==> src/rtl/fm_tune_pkg.sv <==
// Shared types and constants for the FM tuning controller: FSM states,
// default band plan and the preset channel table.
package fm_tune_pkg;

    typedef enum logic [1:0] {
        ST_IDLE   = 2'd0,
        ST_STEP   = 2'd1,
        ST_HOLD   = 2'd2,
        ST_REPEAT = 2'd3
    } tune_state_t;

    localparam int FREQ_MIN_DEF  = 87500000;
    localparam int FREQ_STEP_DEF = 100000;
    localparam int CH_MAX_DEF    = 205;

    localparam int PRESET_NUM = 4;
    localparam logic [7:0] PRESET_CH [PRESET_NUM] = '{8'd0, 8'd5, 8'd105, 8'd205};

endpackage

==> src/rtl/fm_tune_ctrl_btn_debounce.sv <==
// Two-flop synchronizer followed by a stability counter for one raw button;
// the output level only follows after DEBOUNCE_CYC consecutive differing samples.
module btn_debounce #(
    parameter int DEBOUNCE_CYC = 250000
) (
    input  logic clk,
    input  logic reset,
    input  logic btn,
    output logic level
);

    localparam int CW = $clog2(DEBOUNCE_CYC + 1);
    localparam logic [CW-1:0] CNT_LAST = CW'(DEBOUNCE_CYC - 1);

    logic          sync_p0;
    logic          sync_p1;
    logic [CW-1:0] stable_cnt;

    always_ff @(posedge clk) begin
        if (reset) begin
            sync_p0    <= 1'b0;
            sync_p1    <= 1'b0;
            stable_cnt <= '0;
            level      <= 1'b0;
        end else begin
            sync_p0 <= btn;
            sync_p1 <= sync_p0;
            // Any sample matching the current level restarts the stability count.
            if (sync_p1 == level) begin
                stable_cnt <= '0;
            end else if (stable_cnt == CNT_LAST) begin
                level      <= sync_p1;
                stable_cnt <= '0;
            end else begin
                stable_cnt <= stable_cnt + CW'(1);
            end
        end
    end

endmodule

==> src/rtl/fm_tune_ctrl.sv <==
// Button-driven carrier tuner for fmgen with hold-to-repeat and a retune mute window.
// Define FM_TUNE_PRESET_EN to enable preset cycling on btn_center.
module fm_tune_ctrl
    import fm_tune_pkg::*;
#(
    parameter int FREQ_MIN         = FREQ_MIN_DEF,
    parameter int FREQ_STEP        = FREQ_STEP_DEF,
    parameter int CH_MAX           = CH_MAX_DEF,
    parameter int CH_INIT          = 205,
    parameter int DEBOUNCE_CYC     = 250000,
    parameter int REPEAT_DELAY_CYC = 12500000,
    parameter int REPEAT_RATE_CYC  = 2500000,
    parameter int MUTE_CYC         = 65536
) (
    input  logic        clk_25m,
    input  logic        reset,
    input  logic        btn_up,
    input  logic        btn_down,
    input  logic        btn_center,
    output logic [31:0] cw_freq,
    output logic [7:0]  channel,
    output logic        mute,
    output logic        freq_upd
);

    localparam logic [7:0]  CH_TOP = 8'(CH_MAX);
    localparam logic [7:0]  CH_RST = 8'(CH_INIT);
    localparam logic [31:0] F_MIN  = 32'(FREQ_MIN);
    localparam logic [31:0] F_STEP = 32'(FREQ_STEP);
    localparam logic [31:0] F_TOP  = 32'(FREQ_MIN + CH_MAX * FREQ_STEP);
    localparam logic [31:0] F_RST  = 32'(FREQ_MIN + CH_INIT * FREQ_STEP);
    localparam int TW = $clog2((REPEAT_DELAY_CYC > REPEAT_RATE_CYC ?
                                REPEAT_DELAY_CYC : REPEAT_RATE_CYC) + 1);
    localparam logic [TW-1:0] DELAY_LAST = TW'(REPEAT_DELAY_CYC - 1);
    localparam logic [TW-1:0] RATE_LAST  = TW'(REPEAT_RATE_CYC - 1);
    localparam int MW = $clog2(MUTE_CYC + 1);
    localparam logic [MW-1:0] MUTE_LOAD = MW'(MUTE_CYC);

    function automatic logic [7:0] step_channel(input logic [7:0] ch, input logic up);
        if (up) return (ch == CH_TOP) ? 8'd0 : ch + 8'd1;
        return (ch == 8'd0) ? CH_TOP : ch - 8'd1;
    endfunction

    function automatic logic [31:0] step_freq(input logic [7:0] ch, input logic [31:0] f,
                                              input logic up);
        if (up) return (ch == CH_TOP) ? F_MIN : f + F_STEP;
        return (ch == 8'd0) ? F_TOP : f - F_STEP;
    endfunction

    logic          deb_up, deb_down, up_d, down_d;
    logic          rise_up, rise_down, held_req, step_now, preset_go;
    tune_state_t   state;
    logic [TW-1:0] timer;
    logic          dir;
    logic          upd_p0, dir_p0;
    logic [MW-1:0] mute_cnt;

    btn_debounce #(.DEBOUNCE_CYC(DEBOUNCE_CYC)) u_deb_up (
        .clk(clk_25m), .reset(reset), .btn(btn_up), .level(deb_up)
    );
    btn_debounce #(.DEBOUNCE_CYC(DEBOUNCE_CYC)) u_deb_down (
        .clk(clk_25m), .reset(reset), .btn(btn_down), .level(deb_down)
    );

    // A press only counts when its own button rises with the other one released.
    assign rise_up   = deb_up & ~up_d & ~deb_down;
    assign rise_down = deb_down & ~down_d & ~deb_up;
    assign held_req  = dir ? (deb_up & ~deb_down) : (deb_down & ~deb_up);
    assign step_now  = (state == ST_STEP) ||
                       (state == ST_REPEAT && held_req && timer == RATE_LAST);

`ifdef FM_TUNE_PRESET_EN
    localparam logic [31:0] PRESET_FREQ [PRESET_NUM] = '{
        32'(FREQ_MIN + int'(PRESET_CH[0]) * FREQ_STEP),
        32'(FREQ_MIN + int'(PRESET_CH[1]) * FREQ_STEP),
        32'(FREQ_MIN + int'(PRESET_CH[2]) * FREQ_STEP),
        32'(FREQ_MIN + int'(PRESET_CH[3]) * FREQ_STEP)
    };

    logic        deb_center, center_d, preset_p0;
    logic [1:0]  preset_idx;
    logic [7:0]  preset_ch_p0;
    logic [31:0] preset_freq_p0;

    btn_debounce #(.DEBOUNCE_CYC(DEBOUNCE_CYC)) u_deb_center (
        .clk(clk_25m), .reset(reset), .btn(btn_center), .level(deb_center)
    );

    assign preset_go = deb_center & ~center_d & ~deb_up & ~deb_down & (state == ST_IDLE);

    always_ff @(posedge clk_25m) begin
        if (reset) begin
            center_d   <= 1'b0;
            preset_idx <= 2'd0;
        end else begin
            center_d <= deb_center;
            if (preset_go) preset_idx <= preset_idx + 2'd1;
        end
    end
`else
    logic unused_center;
    assign unused_center = btn_center;
    assign preset_go     = 1'b0;
`endif

    always_ff @(posedge clk_25m) begin
        if (reset) begin
            state  <= ST_IDLE;
            timer  <= '0;
            dir    <= 1'b0;
            up_d   <= 1'b0;
            down_d <= 1'b0;
        end else begin
            up_d   <= deb_up;
            down_d <= deb_down;
            case (state)
                ST_IDLE: begin
                    if (rise_up || rise_down) begin
                        state <= ST_STEP;
                        dir   <= rise_up;
                    end
                end
                ST_STEP: begin
                    state <= ST_HOLD;
                    timer <= '0;
                end
                ST_HOLD: begin
                    if (!held_req) begin
                        state <= ST_IDLE;
                    end else if (timer == DELAY_LAST) begin
                        state <= ST_REPEAT;
                        timer <= '0;
                    end else begin
                        timer <= timer + TW'(1);
                    end
                end
                ST_REPEAT: begin
                    if (!held_req) state <= ST_IDLE;
                    else if (timer == RATE_LAST) timer <= '0;
                    else timer <= timer + TW'(1);
                end
                default: state <= ST_IDLE;
            endcase
        end
    end

    // Stage p0: update request captured; mute rises here, one edge ahead of cw_freq.
    always_ff @(posedge clk_25m) begin
        dir_p0 <= dir;
`ifdef FM_TUNE_PRESET_EN
        preset_p0      <= preset_go;
        preset_ch_p0   <= PRESET_CH[preset_idx];
        preset_freq_p0 <= PRESET_FREQ[preset_idx];
`endif
    end

    // Stage p1: channel/cw_freq change together with the freq_upd strobe.
    always_ff @(posedge clk_25m) begin
        if (reset) begin
            upd_p0   <= 1'b0;
            freq_upd <= 1'b0;
            channel  <= CH_RST;
            cw_freq  <= F_RST;
            mute     <= 1'b0;
            mute_cnt <= '0;
        end else begin
            upd_p0   <= step_now | preset_go;
            freq_upd <= upd_p0;
            if (upd_p0) begin
`ifdef FM_TUNE_PRESET_EN
                if (preset_p0) begin
                    channel <= preset_ch_p0;
                    cw_freq <= preset_freq_p0;
                end else
`endif
                begin
                    channel <= step_channel(channel, dir_p0);
                    cw_freq <= step_freq(channel, cw_freq, dir_p0);
                end
            end
            if (upd_p0) mute_cnt <= MUTE_LOAD;
            else if (mute_cnt != '0) mute_cnt <= mute_cnt - MW'(1);
            if (step_now | preset_go) mute <= 1'b1;
            else if (mute_cnt == '0 && !upd_p0) mute <= 1'b0;
        end
    end

endmodule

==> config.mk <==
export PLATFORM = asap7
export DESIGN_NAME = fm_tune_ctrl
export DESIGN_NICKNAME = d
export VERILOG_FILES = /design/src/rtl/fm_tune_pkg.sv /design/src/rtl/fm_tune_ctrl_btn_debounce.sv /design/src/rtl/fm_tune_ctrl.sv
export SDC_FILE = /design/constraint.sdc
export NUM_CORES = 1
export LEC_CHECK = 0
export BUFFER_PORTS_ARGS = -buffer_cell BUFx2_ASAP7_75t_R
export CORE_ASPECT_RATIO = 1.2
export CORE_MARGIN = 1.5
export CORE_UTILIZATION = 55
export CORNER = WC
export DETAILED_ROUTE_END_ITERATION = 8
export GPL_TIMING_DRIVEN = 0
export PLACE_DENSITY = 0.74
export SYNTH_ARGS = -nofsm -noshare
export SYNTH_HDL_FRONTEND = slang
export SYNTH_SLANG_ARGS = --single-unit
==> constraint.sdc <==
# times in ps, capacitances in fF
create_clock -name clk_25m -period 680 [get_ports clk_25m]
set_input_delay 136 -clock clk_25m [delete_from_list [all_inputs] [get_ports clk_25m]]
set_output_delay 136 -clock clk_25m [all_outputs]
set_load 1 [all_outputs]
==> flow_summary.yaml, run 1 <==
global_route:
  grt_pass1_vias: 7315
  m4_usage_pct: 2.65
  grt_pass1_wl_um: 3530
  grtUsagem2_pct: 21.4
  grt_max_degree: 17
  overflow: 0
  grt_usage_pct: 9.22
  top_usage_layer: "M2"
  grt_util_m3_pct: 18.8
final_layout:
  drive_above_1_share_pct: 35.1
  antenna_cells: 0
  nets: 948
  syn2layout_area_growth_pct: 11.6
  n_fill_cell: 1065
  regArea_um2: 37.0
  multiInputGateArea_um2: 64.6
  final_util_pct: 63.2
clock_network:
  cts_hold_buffers: 0
  htreeDepth: 4
  clkLatencyLatePin_ps: 125
  cts_tree: "done"
  cts_buffers: 17
  cts_setup_buffers: 0
  cts_resized: 0
  clockBufferDepth: 2
  root_buffer: "BUFx4"
  clk_pin_slew_ps: 25
  cts.sinks: 127
routing:
  drc: 0
  wirelength_um: 2230
  via_count: 8200
  drt_iter0_drc: 194
  ant_nets: 0
  wl_per_cell_um: 2.09
  drtPass1Iterations: 4
  viasPerCell: 7.68
critical_path:
  crit_required_ps: 784
  crit_chain: "OR5x2 > OR5x2 > OR5x1 > OR2x2 > XOR2x2 > AND2x4"
  path_max_fanout: 5
  arrival_ps: 650
  startpoint_type: "register"
  crit_buf_inv: 0
  cp_top_family: "simple AND/OR/NAND/NOR gates"
  cpPeakStageDelay_ps: 105
  worstSetupPathType: "register to register"
  ff2ff_path_depth: 6
  crit_path_end_kind: "register"
  cpMostUsedCell: "OR5x2"
  worstSetupPathDepth: 6
  critical_path.slowest_cell: "OR5x2"
sta:
  grt_setup_unrepaired: "no"
  fmax_ghz: 1.83
  relSlewSlack_pct: 54.1
  finClkSkew_ps: 8.19
  min_period_ps: 546
  hold_violations: 0
  finalSetupTns_ps: 0
  setup_ws_ps: 134
  worstMarginPinSlew_ps: 147
  fin_crit_sh_pct: 80.3
  finalMaxSlewViolations: 0
  finalSetupViolCount: 0
placement:
  dp_slack_ps: 118
  port_buffers: 39
  gp_congestion: 0.563
  dpl.hpwl_um: 1580
logic_synthesis:
  synth_warnings: 1
  synth_cell_types: 45
  ys.flop_type: "DFFHQNx1"
  synthArstFlopShare_pct: 0
  seq_area_frac_synth_pct: 33.7
  netlist_area_um2: 110
  synthCells: 881
  ys_seq_elements: 127
  avgSynthCellArea_um2: 0.125
hold_path:
  hp-class: "input pin to register"
  hold_depth: 2
floorplan:
  die_w_um: 15.9
  core_area_um2: 194
  rows: 56
  start_util_pct: 56.6
  die_area_um2: 294
  chipHeight_um: 18.5
  io_pins: 47
job:
  drv_cap: 0
power:
  peakVddDrop_v: 0.00156
  p_per_area_nw_per_um2: 4060
  power_leakage_uw: 1.71
outcome:
  status: "complete, no violations"
[placed cells by master (no fill, tap or decap), types with 3 or more instances in the layout]
cell type     instances
TIELOx1               5
AO31x2                3
OA21x2               39
NOR3x1                5
AND3x2                3
OAI22x1               4
INVx1                82
NOR2x1               26
OA211x2              19
AO221x1              14
AOI21x1              20
NAND3x1               5
AOI211x1              4
OA22x2                3
OR2x2                23
OR5x1                15
NAND2x1              50
INVx6                 4
BUFx10               17
CKINVDCx5p33          3
OAI21x1              28
AOI221x1              3
OR3x1                53
DFFHQNx1            127
XOR2x2               12
AND5x1                9
BUFx2                93
OR4x1                32
XNOR2x2              28
AND4x1               22
BUFx3                 9
AND2x2               58
AO21x1               33
AND3x1               71
AO32x1                8
[worst paths after layout]
kind,slack (ps),endpoint,start
max,134,u_deb_up.stable_cnt[15],u_deb_up.stable_cnt[4]
min,39,u_deb_up.sync_p0,btn_up
max reg2reg,134,u_deb_up.stable_cnt[15],u_deb_up.stable_cnt[4]
min reg2reg,73,u_deb_down.sync_p1,u_deb_down.sync_p0
[Yosys cell counts (5+ instances only)]
cell | n | area (um^2)
XNOR2x2 | 28 | 4.49
DFFHQNx1 | 127 | 37.0
OR5x1 | 15 | 1.75
AND5x1 | 9 | 1.05
OR2x2 | 23 | 2.01
BUFx3 | 9 | 0.787
AND3x1 | 71 | 6.21
NOR2x1 | 26 | 2.27
AO21x1 | 33 | 2.89
AND4x1 | 22 | 2.25
AO32x1 | 8 | 0.933
NAND2x1 | 50 | 4.37
BUFx2 | 54 | 3.94
NOR3x1 | 5 | 0.802
OA211x2 | 19 | 2.22
AO221x1 | 14 | 2.04
OR3x1 | 53 | 4.64
NAND3x1 | 5 | 0.802
OR4x1 | 32 | 3.27
OAI21x1 | 28 | 3.27
AND2x2 | 58 | 5.07
INVx1 | 82 | 3.59
XOR2x2 | 12 | 1.92
OA21x2 | 39 | 3.98
AOI21x1 | 20 | 2.33
[cell families (layout without fill, tap and decap cells)]
logic type | after synthesis | after routing | share of synthesized area, %
simple gates | 378 | 378 | 32.3
other cells | 1 | 5 | 0.0398
buf+inv | 146 | 217 | 7.61
compound gates | 189 | 189 | 20.5
flops | 127 | 127 | 33.7
xor+xnor | 40 | 40 | 5.83
[power by group]
part	switching, uW	leakage [uW]	internal, uW	total, uW
clock network	84.8	0.110	110	195
registers	11.0	0.339	195	206
logic	45.4	1.27	51.2	97.9
[per-layer routing]
layer	vias up	wire length (um)
M1	3236	-
M6	0	0
M4	50	196
M2	4529	880
M7	-	0
M3	385	1110
M5	0	43
[through the flow]
stage	power [uW]	hold WS (ps)	instances	cell area, um^2
finish	499	39.2	1068	123
CTS	500	36.8	1068	123
global placement	309	72.1	1036	116
floorplan	298	71.7	885	110
detailed placement	310	73.0	1036	116
global route	512	32.1	1068	123
[sequential cells by signal (all words and copies together), names as in the netlist, 2 cells and up]
register	count
channel	8
mute_cnt	17
timer	24
cw_freq	27
u_deb_down.stable_cnt	18
u_deb_up.stable_cnt	18
state	2
[layout make-up]
class / instances / share of cell area (%)
Buffer: 63 / 3.85
Clock buffer: 20 / 3.36
Clock inverter: 12 / 1.93
Inverter: 83 / 2.97
Multi-Input combinational cell: 607 / 52.6
Sequential cell: 127 / 30.2
Tap cell: 112 / 2.66
Tie cell: 5 / 0.178
Timing Repair Buffer: 39 / 2.31
No activity file was read; power rests on OpenSTA's default activity.
==> run 2: changes to the inputs <==
==> constraint.sdc (replaced) <==
# times in ps, capacitances in fF
create_clock -name clk_25m -period 510 [get_ports clk_25m]
set_input_delay 102 -clock clk_25m [delete_from_list [all_inputs] [get_ports clk_25m]]
set_output_delay 102 -clock clk_25m [all_outputs]
set_load 1 [all_outputs]
==> flow_summary.yaml, run 2 (synthesis results as in run 1) <==
sta:
  finalSetupViolCount: 0
  min_period_ps: 508
  hold_violations: 0
  finalMaxSlewViolations: 0
  setup_ws_ps: 2.08
  finalSetupTns_ps: 0
  finClkSkew_ps: 9.49
  grt_setup_unrepaired: "yes"
  fmax_ghz: 1.97
  relSlewSlack_pct: 54.9
  fin_crit_sh_pct: 99.6
  worstMarginPinSlew_ps: 144
critical_path:
  startpoint: "u_deb_down.stable_cnt[1]"
  startpoint_type: "register"
  path_max_fanout: 5
  regToRegSetupSlack_ps: 2
  cpMostUsedCell: "OR4x1"
  worstSetupPathType: "register to register"
  cpPeakStageDelay_ps: 96
  crit_required_ps: 615
  crit_chain: "OR4x1 > OR4x1 > OR5x1 > OR3x1 > XOR2x2 > AND2x2"
  crit_path_end_kind: "register"
  ff2ff_path_depth: 6
  arrival_ps: 613
  r2r-start: "u_deb_down.stable_cnt[1]"
  critical_path.slowest_cell: "DFFHQNx1"
final_layout:
  antenna_cells: 0
  top_register: "cw_freq"
  regArea_um2: 37.0
  drive_above_1_share_pct: 37.0
  nets: 973
  fin_area_um2: 125
  n_fill_cell: 1040
  syn2layout_area_growth_pct: 14.0
  final_cell_mix: "DFFHQNx1, BUFx2, INVx1"
  multiInputGateArea_um2: 64.7
  largest_reg_flops: 27
  final_common_cell: "DFFHQNx1"
  reg.largest.list: "cw_freq x27, timer x24"
placement:
  gp_congestion: 0.548
  placed_area_um2: 116
  dpl.hpwl_um: 1570
  dp_slack_ps: -39.2
  port_buffers: 39
floorplan:
  rows: 56
  core_area_um2: 194
  die_w_um: 15.9
  chipHeight_um: 18.5
  die_area_um2: 294
  io_pins: 47
  start_util_pct: 56.6
hold_path:
  hp-class: "input pin to register"
  hold_depth: 3
  hp-start: "btn_up"
routing:
  drt_iter0_drc: 235
  ant_nets: 0
  viasPerCell: 7.58
  drtPass1Iterations: 4
  drc: 0
  wl_per_cell_um: 2.07
  via_count: 8288
  wirelength_um: 2260
clock_network:
  clockBufferDepth: 2
  clk_pin_slew_ps: 25
  clkLatencyLatePin_ps: 127
  root_buffer: "BUFx4"
  htreeDepth: 4
  cts_tree: "done"
  cts.sinks: 127
  cts_buffers: 17
global_route:
  grt_usage_pct: 9.36
  grt_pass1_vias: 7521
  grt_pass1_wl_um: 3600
  grt_max_degree: 17
  overflow: 0
power:
  p_per_area_nw_per_um2: 5520
  peakVddDrop_v: 0.00307
  power_leakage_uw: 1.77
job:
  drv_cap: 0
outcome:
  status: "complete, no violations"
==> run 2: cell types whose count changed in the layout (fill, tap and decap cells not counted), sizes merged <==
cell	previous run	this run
BUF	122	148
INV	90	89
==> run 2: final timing paths <==
check,end
worst max-delay path,u_deb_down.stable_cnt[15]
worst min-delay path,u_deb_up.sync_p0
worst max register to register,u_deb_down.stable_cnt[15]
worst min register to register,u_deb_down.sync_p1
==> run 2: critical path: cells and delay by family (launching register included) <==
family / cells / cell delay, ps
xor gates and xnor gates: 1 / 56
DFF: 1 / 96
and+or+nand+nor: 5 / 334
==> run 2: final cells by class <==
class                      instances  area share (%)
inverter                          83            2.91
tie                                5           0.174
clock buffer                      21            3.89
multi-input combinational        607            51.6
buffer                            60            3.67
tap                              112            2.60
sequential                       127            29.5
timing repair buffer              67            3.91
clock inverter                    11            1.77
==> run 2: power breakdown <==
group	switching [uW]	leakage [uW]	internal (uW)	total, uW
clock	113	0.125	173	286
sequential	13.6	0.339	260	274
combinational	61.6	1.31	69.5	132
total	188	1.77	503	693
==> run 2: layer usage <==
layer | vias to the layer above | share of wire [%] | wire length (um) | global-route usage [%]
M3 | 441 | 50 | 1130 | 19.5
M6 | 0 | 0 | 0 | 0
M5 | 0 | 1.9 | 42 | 1.79
M2 | 4509 | 39 | 872 | 21.2
M4 | 52 | 9.4 | 212 | 2.89
M7 | - | 0 | 0 | 0
M1 | 3286 | - | - | -
==> run 2: what timing repair did <==
| action | CTS | global route |
|---|---|---|
| hold endpoints to repair | 0 | 2 |
| pin swaps | 6 | 11 |
| gates cloned | 0 | 0 |
| hold buffers | 0 | 2 |
| endpoints found under the setup margin | 22 | 20 |
| resized for setup | 1 | 6 |
| setup buffers | 15 | 11 |
==> run 2: per-stage QoR <==
step           hold slack (ps)  cells  power [uW]  util, %
6_report                  30.2   1093         693     64.6
3_5_place_dp              72.3   1036         412     59.9
2_1_floorplan             71.7    885         397        -
5_1_grt                   24.6   1093         711     64.6
3_3_place_gp              72.1   1036         412     59.9
4_1_cts                   3.93   1083         693     64.1
==> run 3: changes to the inputs <==
--- a/config.mk
+++ b/config.mk
@@ -13,6 +13,7 @@
 export DETAILED_ROUTE_END_ITERATION = 8
 export GPL_TIMING_DRIVEN = 0
 export PLACE_DENSITY = 0.74
+export SETUP_SLACK_MARGIN = 40.0
 export SYNTH_ARGS = -nofsm -noshare
 export SYNTH_HDL_FRONTEND = slang
 export SYNTH_SLANG_ARGS = --single-unit
==> flow_summary.yaml, run 3 (synthesis results as in run 1) <==
final_layout:
  syn2layout_area_growth_pct: 18.8
  final_common_cell: "BUFx2"
  fin_area_um2: 131
  nets: 1031
  final_util_pct: 67.3
  regArea_um2: 37.0
  n_fill_cell: 1051
  top_register: "cw_freq"
  largest_reg_flops: 27
  drive_above_1_share_pct: 41.0
  antenna_cells: 0
  multiInputGateArea_um2: 65.4
  reg.largest.list: "cw_freq x27, timer x24"
  final_cell_mix: "BUFx2, DFFHQNx1, INVx1"
placement:
  port_buffers: 39
  placed_area_um2: 117
  dpl.hpwl_um: 1560
  gp_congestion: 0.562
  dp_slack_ps: -39.9
critical_path:
  crit_buf_inv: 1
  crit_path_end_kind: "register"
  worstSetupPathType: "register to register"
  path_max_fanout: 5
  crit_chain: "OR5x1 > OR5x1 > OR5x1 > OA21x2 > AO22x2 > OA211x2 > BUFx3"
  arrival_ps: 619
  crit_required_ps: 625
  startpoint_type: "register"
  cp_top_family: "simple AND/OR/NAND/NOR gates"
  cpMostUsedCell: "OR5x1"
  critical_path.slowest_cell: "OR5x1"
  cpPeakStageDelay_ps: 84
global_route:
  grt_pass1_wl_um: 3610
  grt_usage_pct: 9.38
  overflow: 0
  grt_pass1_vias: 7578
  grt_max_degree: 17
sta:
  worstMarginPinSlew_ps: 145
  finalSetupViolCount: 0
  min_period_ps: 504
  finalMaxSlewViolations: 0
  fmax_ghz: 1.99
  fin_crit_sh_pct: 98.8
  setup_ws_ps: 6.23
  finClkSkew_ps: 8.47
  relSlewSlack_pct: 54.7
  grt_setup_unrepaired: "yes"
  hold_violations: 0
  worst_hold_slack_ps: 33.7
clock_network:
  cts_buffers: 17
  cts_tree: "done"
  cts.sinks: 127
  clkLatencyLatePin_ps: 124
  root_buffer: "BUFx4"
  clk_pin_slew_ps: 23
  clockBufferDepth: 2
  htreeDepth: 4
hold_path:
  hp-class: "input pin to register"
routing:
  drtPass1Iterations: 4
  wl_per_cell_um: 2.00
  ant_nets: 0
  drt_iter0_drc: 166
  via_count: 8543
  viasPerCell: 7.42
  wirelength_um: 2310
  drc: 0
outcome:
  status: "complete, no violations"
power:
  p_per_area_nw_per_um2: 5370
  power_leakage_uw: 1.95
  peakVddDrop_v: 0.00217
floorplan:
  die_w_um: 15.9
  chipHeight_um: 18.5
  core_area_um2: 194
  start_util_pct: 56.6
  die_area_um2: 294
  rows: 56
  io_pins: 47
job:
  drv_cap: 0
-- run 3: final timing paths --
| check | slack (ps) | depth (start not counted) | from | to |
|---|---|---|---|---|
| setup / recovery | 6 | 7 | timer[1] | timer[5] |
| hold / removal | 34 | 3 | btn_up | u_deb_up.sync_p0 |
| setup reg to reg | 6 | 7 | timer[1] | timer[5] |
| hold reg to reg | 73 | 1 | u_deb_up.sync_p0 | u_deb_up.sync_p1 |
-- run 3: through the flow --
stage	std cells	power [uW]	TNS, ps
floorplan	885	398	-27.3
global placement	1036	412	-180
detailed placement	1036	413	-187
CTS	1116	696	0
global route	1151	721	-1.51
finish	1151	702	0
-- run 3: power breakdown --
group          internal (uW)  leakage, uW  switching (uW)  total [uW]
Sequential               260        0.339            13.3         274
Combinational           78.3         1.49            65.3         145
Clock                    181        0.124             102         284
-- run 3: worst register-to-register path, stage by stage (launching register included) --
cell      delay, ps
DFFHQNx1         83
OR5x1            84
OR5x1            77
OR5x1            75
OA21x2           34
AO22x2           52
OA211x2          63
BUFx3            28
-- run 3: area by class of cell --
cell class | instances | share of cell area [%]
multi-input combinational | 607 | 50.0
sequential | 127 | 28.3
timing repair buffer | 122 | 7.18
clock buffer | 26 | 4.18
buffer | 63 | 4.18
inverter | 83 | 2.82
tap | 112 | 2.50
clock inverter | 6 | 0.636
tie | 5 | 0.167
-- run 3: what timing repair did --
action	in CTS	in global routing
pin swaps	20	22
gates cloned	1	0
hold endpoints to repair	0	2
setup buffers	47	33
hold buffers	0	2
gates resized for setup	22	16
endpoints found under the setup margin	51	47
-- run 3: layer usage --
layer	track usage [%]	vias up	routed length [um]
M7	0	-	0
M6	0	0	0
M5	2.21	0	56
M4	2.76	76	213
M3	19.1	458	1150
M2	21.6	4607	888
M1	-	3402	-
